**src/rtl/dma_arbiter.sv**
```systemverilog
// dma_arbiter: shares a 1-cycle-latency synchronous RAM between a 6502-style CPU port and an ANTIC-style DMA read port.
// Optional macro DMA_ARB_FAIRNESS_EN: caps a DMA burst at DMA_MAX_BURST grants while a CPU read waits.
`timescale 1ns/1ps

module dma_arbiter #(
    parameter int DMA_MAX_BURST = 8
) (
    input  logic        clk,
    input  logic        rst_L,
    input  logic        cpu_req,
    input  logic        cpu_rw,
    input  logic [15:0] cpu_addr,
    input  logic [7:0]  cpu_wdata,
    output logic        cpu_ack,
    output logic [7:0]  cpu_rdata,
    input  logic        dma_req,
    input  logic [15:0] dma_addr,
    output logic        dma_ack,
    output logic [7:0]  dma_rdata,
    output logic        HALT,
    output logic [15:0] mem_addr,
    output logic        mem_we,
    output logic [7:0]  mem_wdata,
    input  logic [7:0]  mem_rdata,
    output logic [1:0]  owner
);

    typedef enum logic [2:0] {
        IDLE      = 3'd0,
        CPU_ISSUE = 3'd1,
        CPU_DATA  = 3'd2,
        DMA_ISSUE = 3'd3,
        DMA_DATA  = 3'd4
    } state_t;

    state_t      state_reg;
    state_t      state_next;
    logic        grant_cpu;
    logic        grant_dma;
    logic        cpu_wr_pend;
    logic        cpu_rd_pend;
    logic        dma_win;

    logic [15:0] mem_addr_reg;
    logic        mem_we_reg;
    logic [7:0]  mem_wdata_reg;
    logic        cpu_read_reg;
    logic [7:0]  cpu_rdata_reg;
    logic [7:0]  dma_rdata_reg;
    logic        halt_reg;

    assign cpu_wr_pend = cpu_req & ~cpu_rw;
    assign cpu_rd_pend = cpu_req & cpu_rw;

`ifdef DMA_ARB_FAIRNESS_EN
    localparam logic [7:0] BURST_MAX = 8'(DMA_MAX_BURST);

    logic [7:0] burst_cnt_reg;
    logic [7:0] burst_cnt_next;
    logic       arb_point;

    assign arb_point = (state_reg == IDLE) || (state_reg == CPU_DATA) || (state_reg == DMA_DATA);

    // A full burst yields exactly one slot to a waiting CPU read.
    assign dma_win = dma_req & ~(cpu_rd_pend && (burst_cnt_reg == BURST_MAX));

    always_comb begin
        burst_cnt_next = burst_cnt_reg;
        if (grant_cpu) begin
            burst_cnt_next = 8'd0;
        end else if (grant_dma) begin
            if (burst_cnt_reg < BURST_MAX) begin
                burst_cnt_next = burst_cnt_reg + 8'd1;
            end
        end else if (arb_point && !dma_req) begin
            burst_cnt_next = 8'd0;
        end
    end

    always_ff @(posedge clk or negedge rst_L) begin
        if (!rst_L) begin
            burst_cnt_reg <= 8'd0;
        end else begin
            burst_cnt_reg <= burst_cnt_next;
        end
    end
`else
    // Without the fairness counter DMA_MAX_BURST has no effect.
    logic unused_burst_cfg;
    assign unused_burst_cfg = ^(8'(DMA_MAX_BURST));
    assign dma_win          = dma_req;
`endif

    always_comb begin
        state_next = state_reg;
        grant_cpu  = 1'b0;
        grant_dma  = 1'b0;
        case (state_reg)
            CPU_ISSUE: state_next = CPU_DATA;
            DMA_ISSUE: state_next = DMA_DATA;
            default: begin
                // Arbitration point: IDLE, CPU_DATA or DMA_DATA.
                if (cpu_wr_pend) begin
                    grant_cpu  = 1'b1;
                    state_next = CPU_ISSUE;
                end else if (dma_win) begin
                    grant_dma  = 1'b1;
                    state_next = DMA_ISSUE;
                end else if (cpu_rd_pend) begin
                    grant_cpu  = 1'b1;
                    state_next = CPU_ISSUE;
                end else begin
                    state_next = IDLE;
                end
            end
        endcase
    end

    always_ff @(posedge clk or negedge rst_L) begin
        if (!rst_L) begin
            state_reg     <= IDLE;
            mem_addr_reg  <= 16'd0;
            mem_we_reg    <= 1'b0;
            mem_wdata_reg <= 8'd0;
            cpu_read_reg  <= 1'b0;
            cpu_rdata_reg <= 8'd0;
            dma_rdata_reg <= 8'd0;
            halt_reg      <= 1'b0;
        end else begin
            state_reg  <= state_next;
            halt_reg   <= dma_req | (state_reg == DMA_ISSUE) | (state_reg == DMA_DATA);
            mem_we_reg <= 1'b0;
            // The granted request is latched so the access completes even if it drops.
            if (grant_cpu) begin
                mem_addr_reg  <= cpu_addr;
                mem_we_reg    <= ~cpu_rw;
                mem_wdata_reg <= cpu_wdata;
                cpu_read_reg  <= cpu_rw;
            end else if (grant_dma) begin
                mem_addr_reg  <= dma_addr;
            end
            if ((state_reg == CPU_DATA) && cpu_read_reg) begin
                cpu_rdata_reg <= mem_rdata;
            end
            if (state_reg == DMA_DATA) begin
                dma_rdata_reg <= mem_rdata;
            end
        end
    end

    always_comb begin
        owner = 2'b00;
        case (state_reg)
            CPU_ISSUE, CPU_DATA: owner = 2'b01;
            DMA_ISSUE, DMA_DATA: owner = 2'b10;
            default:             owner = 2'b00;
        endcase
    end

    assign cpu_ack   = (state_reg == CPU_DATA);
    assign dma_ack   = (state_reg == DMA_DATA);
    // Read data is forwarded during DATA so it is valid alongside the ack.
    assign cpu_rdata = ((state_reg == CPU_DATA) && cpu_read_reg) ? mem_rdata : cpu_rdata_reg;
    assign dma_rdata = dma_ack ? mem_rdata : dma_rdata_reg;
    assign HALT      = halt_reg;
    assign mem_addr  = mem_addr_reg;
    assign mem_we    = mem_we_reg;
    assign mem_wdata = mem_wdata_reg;

endmodule

```
**config.mk**
```make
export PLATFORM = asap7
export DESIGN_NAME = dma_arbiter
export DESIGN_NICKNAME = d
export VERILOG_FILES = /design/src/rtl/dma_arbiter.sv
export SDC_FILE = /design/constraint.sdc
export NUM_CORES = 1
export LEC_CHECK = 0
export BUFFER_PORTS_ARGS = -buffer_cell BUFx2_ASAP7_75t_R
export CAP_MARGIN = 20
export CORE_AREA = 3 3 10.9 11.1
export CORNER = TC
export DETAILED_ROUTE_END_ITERATION = 7
export DIE_AREA = 0 0 13.9 14.1
export PLACE_DENSITY_LB_ADDON = 0.05
export SLEW_MARGIN = 20
export SYNTH_ARGS = -nofsm -noshare
export SYNTH_HDL_FRONTEND = slang
export SYNTH_SLANG_ARGS = --single-unit
```
**constraint.sdc**
```tcl
# times in ps, capacitances in fF
create_clock -name clk -period 690 [get_ports clk]
set_input_delay 0 -clock clk [delete_from_list [all_inputs] [get_ports clk]]
set_output_delay 0 -clock clk [all_outputs]
set_load 5 [all_outputs]
```
==> flow_metrics.tcl, run 1 <==
set metrics [dict create \
    outcome "completed" \
    crit_required_ps 690 \
    synth.largest_area_cell "DFFASRHQNx1" \
    dp_hpwl_um 667 \
    skew_ps 4.82 \
    finalWeightedCongestion 0.512 \
    num_vias 2856 \
    ys_seq_elements 46 \
    fill_cells 298 \
    totalNegativeSetupSlack_ps 0 \
    cts.clk_slew.worst_paths_ps 39 \
    drive_gt1_share_pct 59.0 \
    die_area_um2 196 \
    cts_num_sinks 46 \
    regToRegEndpoint "mem_addr[1]" \
    critPathKind "reg2out" \
    synth.top_cell.area_share_pct 53.3 \
    fin_crit_sh_pct 48.3 \
    wl_per_cell_um 1.85 \
    grt_pass1_vias 2869 \
    ys_warn_count 1 \
    min_from "cpu_wdata[6]" \
    finalHoldViolCount 0 \
    dr.first_iter.drc_count 136 \
    largest_reg_flops 16 \
    postSynthCellCount 223 \
    synth_commonest_cells "DFFASRHQNx1, INVx1, NAND2x1" \
    m4WireLength_um 153 \
    fmaxAchievable_mhz 3000 \
    crit_path_start "state_reg[0]" \
    ff2ff_setup_slack_ps 365 \
    synth-simple-area-share_pct 21.7 \
    syn_area_per_cell_um2 0.147 \
    grt_max_degree 50 \
    relSlewSlack_pct 36.9 \
    worstReg2RegStart "state_reg[0]" \
    syn2layout_area_growth_pct 52.7 \
    grt_usage_pct 5.94 \
    crit_fanout 18 \
    drt_pass1_iterations 4 \
    synthArstFlopShare_pct 100 \
    io_buffer_count 98 \
    synth-main-ff-cell "DFFASRHQNx1" \
    clockRootBuffer "BUFx2" \
    cts_buffers 5 \
    num_rows 29 \
    antenna_left 0 \
    cts.repair.resized 0 \
    synth_area_leaders "DFFASRHQNx1, NAND2x1, OA211x2" \
    power.leakage_nw 34.1 \
    worst_pin_slew_ps 202 \
    h-tree-depth 2 \
    routed.top_layer "M5" \
    die_h_um 14.1 \
    core_area_um2 61.3 \
    hold_path.class "in2reg" \
    worstSkewPairLatency_ps 55 \
    start_kind "flop" \
    period_needed_ps 333 \
    cts_tree "built" \
    layout.nets 514 \
    seqCellArea_um2 17.4 \
    ys_seq_area_share_pct 53.3 \
    wl_m2_um 272 \
    die_w_um 13.9 \
    holdWs_ps 9.76 \
    pwr_density_cell_nw_per_um2 10400 \
    synth_xor_area_share_pct 0.490 \
    overflow 0 \
    wl_um 959 \
    ys_types 22 \
    synth_compound_area_share_pct 15.1 \
    routed_via_density 5.50 \
    maxSlewViolCount 0 \
    multi_input_area_um2 12.2 \
    n_antenna_cell 0 \
    crit_path_end_kind "primary output" \
    initial_utilization_pct 53.4 \
    synthAdderAreaFrac_pct 0 \
    synth.most_common_cell "DFFASRHQNx1" \
    irDropWorstVdd_uv 2320 \
    clockBufferDepth 2 \
    whs_path_depth 5 \
    synth_comb_area_leader "simple AND/OR/NAND/NOR gates" \
    boundaryPins 99 \
    synth_area_um2 32.7 \
    ff2ff_path_depth 5 \
    finalSetupViolCount 0 \
    maxCapViolCount 0 \
    setup.worst_path.end "dma_rdata[0]" \
    wl_m3_um 438 \
    rsz0062_at_grt "no" \
    crit_arrival_ps 333 \
    drc_errors 0 \
    grt_pass1_wl_mm 1.47 \
]
## power breakdown
| group | switching (mW) | internal [mW] | leakage [nW] |
|---|---|---|---|
| Combinational | 0.175 | 0.149 | 25.2 |
| Sequential | 0.0240 | 0.137 | 8.42 |
| Clock | 0.0236 | 0.0103 | 0.477 |
## cells by family after synthesis
family / Yosys count
flip-flops: 46
AND/OR/NAND/NOR: 81
buffers and inverters: 48
XOR/XNOR: 1
AO/OA/AOI/OAI: 46
other: 1
## cells in the final DEF, fill, tap and decap left out
cell type and instances:
BUFx2 206, DFFASRHQNx1 46, TIEHIx1 46, INVx1 34, NAND2x1 34, OR3x1 18
OA21x2 18, OR2x2 18, OA211x2 17, AND2x2 8, AO21x1 7, AND3x1 2
XOR2x2 1, INVx4 1, OR4x2 1, AO32x1 1, AO22x2 1, AO221x2 1
AOI21x1 1
## what timing repair did
action	in CTS	in global routing
hold endpoints to repair	90	0
setup buffers	0	0
hold buffers	101	0
## per-layer routing
layer,up-vias,GRT usage (%)
M2,1497,9.73
M5,0,3.57
M4,65,4.55
M1,1138,-
M3,156,11.6
M7,-,0
M6,0,0
## final cells by class
type	count	share of cell area (%)
sequential	46	34.9
timing repair buffer	199	29.0
multi-input combinational	128	24.5
tie	46	4.03
tap	58	3.38
inverter	35	3.15
clock buffer	7	1.02
## worst min-delay path by stage
stage,end
global route,mem_wdata[0]
CTS,mem_wdata[6]
floorplan,HALT
finish,mem_wdata[6]
detailed placement,mem_wdata[6]
global placement,mem_wdata[4]
## stage by stage
| stage | util, % | total power, mW | worst slack [ps] | instance area (um2) | std cells |
|---|---|---|---|---|---|
| after floorplan | - | 0.387 | 436 | 34.7 | 268 |
| after detailed placement | 68.7 | 0.448 | 397 | 42.1 | 411 |
| final | 81.5 | 0.519 | 357 | 50.0 | 519 |
| after global placement | 68.7 | 0.446 | 401 | 42.1 | 411 |
| after CTS | 81.5 | 0.521 | 356 | 50.0 | 519 |
| after global routing | 81.5 | 0.540 | 341 | 50.0 | 519 |
## worst max-delay path, cell delays in order, from the launching register on
cell and delay (ps):
DFFASRHQNx1 84, INVx4 16, OR3x1 84, NAND2x1 31
OA21x2 28, BUFx2 29
No activity file was read; power rests on OpenSTA's default activity.
==> inputs of run 2 (changes only) <==
--- a/config.mk
+++ b/config.mk
@@ -7,10 +7,10 @@
 export LEC_CHECK = 0
 export BUFFER_PORTS_ARGS = -buffer_cell BUFx2_ASAP7_75t_R
 export CAP_MARGIN = 20
-export CORE_AREA = 3 3 10.9 11.1
+export CORE_AREA = 3 3 11.7 11.9
 export CORNER = TC
 export DETAILED_ROUTE_END_ITERATION = 7
-export DIE_AREA = 0 0 13.9 14.1
+export DIE_AREA = 0 0 14.7 14.9
 export PLACE_DENSITY_LB_ADDON = 0.05
 export SLEW_MARGIN = 20
 export SYNTH_ARGS = -nofsm -noshare
==> constraint.sdc (replaced) <==
# times in ps, capacitances in fF
create_clock -name clk -period 269 [get_ports clk]
set_input_delay 0 -clock clk [delete_from_list [all_inputs] [get_ports clk]]
set_output_delay 0 -clock clk [all_outputs]
set_load 5 [all_outputs]
==> run 2 against run 1 <==
  * The flow now finishes with violations (negative setup slack)
  * Die area rose by 12%
  * Via count grew 7.7%
  * Global-route usage shrank 0.49 points
  * Clock power grew to 3.3 times the previous value
  * Routed wire length is 11% higher
  * Cell count is 5.0% higher
  * Worst setup slack lost 370 ps
  * Clock-buffer cell count grew 1
  * Core utilization fell by 8.7 points
  * Sequential cell count unchanged
  * Largest power group unchanged
==> flow_metrics.tcl, run 2 (same netlist as run 1, synthesis figures left out) <==
set metrics [dict create \
    dp.cells 419 \
    wl_per_cell_um 1.95 \
    finalWeightedCongestion 0.543 \
    drt_pass1_iterations 3 \
    most-common-layout-cells "BUFx2, DFFASRHQNx1, TIEHIx1" \
    n_antenna_cell 0 \
    dr.first_iter.drc_count 106 \
    grt_pass1_vias 2956 \
    crit_arrival_ps 285 \
    cts.clk_slew.worst_paths_ps 41 \
    relSlewSlack_pct 62.4 \
    cts_buffers 5 \
    crit_fanout 8 \
    p_int_uw 885 \
    num_vias 3076 \
    switching_share_pct 40.5 \
    hold_path.class "in2reg" \
    p_comb_share_pct 64.8 \
    wl_m3_um 511 \
    num_rows 32 \
    final_common_cell "BUFx2" \
    clockRootBuffer "BUFx2" \
    routed.top_layer "M5" \
    worst_pin_slew_ps 120 \
    worstReg2RegStart "state_reg[0]" \
    pwr_density_cell_nw_per_um2 27400 \
    critPathKind "reg2out" \
    rsz0062_at_grt "yes" \
    maxCapViolCount 0 \
    finalHoldViolCount 0 \
    start_kind "flop" \
    grt_pass1_wl_mm 1.52 \
    clockPowerShare_pct 7.6 \
    overflow 0 \
    layout.nets 533 \
    crit_path_start "state_reg[2]" \
    syn2layout_area_growth_pct 66.0 \
    routed_via_density 5.64 \
    violations "negative setup slack" \
    skew_ps 5.28 \
    cts_tree "built" \
    clockBufferDepth 2 \
    irDropWorstVdd_uv 8020 \
    antenna_left 0 \
    die_area_um2 219 \
    power.leakage_nw 41.2 \
    setup_ws_ps -16.4 \
    io_buffer_count 98 \
    boundaryPins 99 \
    finalSetupViolCount 16 \
    wl_mm 1.06 \
    totalNegativeSetupSlack_ps -148 \
    m4WireLength_um 158 \
    pwr-share-seq_pct 27.6 \
    fmaxAchievable_mhz 3500 \
    crit_required_ps 269 \
    crit_path_end_kind "primary output" \
    fin_cells 545 \
    die_w_um 14.7 \
    min_from "dma_addr[14]" \
    wl_m2_um 302 \
    period_needed_ps 285 \
    grt_usage_pct 5.45 \
    fin_crit_sh_pct 106 \
    outcome "finished, violations left" \
    drc_errors 0 \
    post-route-util_pct 72.8 \
    die_h_um 14.9 \
    fill_cells 406 \
    drive_gt1_share_pct 60.9 \
    cts_num_sinks 46 \
    largest_reg_flops 16 \
    h-tree-depth 2 \
    power_switching_uw 603 \
    initial_utilization_pct 43.8 \
    maxSlewViolCount 0 \
    dp_hpwl_um 684 \
    grt_max_degree 49 \
    core_area_um2 74.6 \
    worstSkewPairLatency_ps 54 \
]
==> run 2: worst paths after layout <==
kind                                    end  slack [ps]  cells after the start
max                            cpu_rdata[4]         -16                      6
min                            mem_addr[14]           6                      4
max reg2reg                    mem_wdata[7]           6                      6
min reg2reg                    cpu_read_reg          59                      1
max in group asynchronous  cpu_rdata_reg[5]         215                      5
min in group asynchronous       mem_addr[3]          15                      5
==> run 2: through the flow <==
stage               area (um2)  worst slack [ps]  hold WS, ps  total power [mW]
finish                    54.3             -16.4         5.63              1.49
detailed placement        42.6              16.3         24.9              1.16
global placement          42.6              22.1         24.7              1.15
global route              54.3             -27.8         2.98              1.54
floorplan                 34.7              14.9        -21.2             0.992
CTS                       52.9             -14.0         4.20              1.44
==> run 2: routing by layer <==
layer	global-route usage [%]	vias up
M4	3.84	58
M3	10.9	218
M5	3.17	0
M1	-	1184
M7	0	-
M6	0	0
M2	8.96	1616
==> run 2: repair_timing <==
item / 4_1_cts / 5_1_grt
setup buffers: 8 / 5
pin swaps: 3 / 7
resized for setup: 55 / 8
endpoints found under the hold margin: 91 / 0
hold buffers: 99 / 0
setup endpoints to repair: 18 / 19
gates cloned: 3 / 5
==> run 2: final cells by class <==
class,count,area [um2],area share [%]
clock buffers,8,0.816,1.50
inverters,35,1.57,2.90
multi-input cells,130,12.6,23.2
flip-flops and latches,46,17.4,32.1
well taps,64,1.87,3.44
tie cells,46,2.01,3.70
repair buffers,216,18.0,33.1
==> run 2: critical path, stage by stage, from the launching register on <==
cell,delay [ps]
DFFASRHQNx1,77
INVx1,17
OR4x2,48
BUFx6f,26
NAND2x1,15
OA21x2,25
BUFx6f,20
==> run 2: power groups by stage <==
stage | registers (mW) | logic (mW) | clock network (mW)
2_1_floorplan | 0.413 | 0.578 | 0
3_3_place_gp | 0.421 | 0.732 | 0
3_5_place_dp | 0.421 | 0.737 | 0
4_1_cts | 0.409 | 0.917 | 0.115
5_1_grt | 0.416 | 1.01 | 0.120
6_report | 0.411 | 0.964 | 0.113
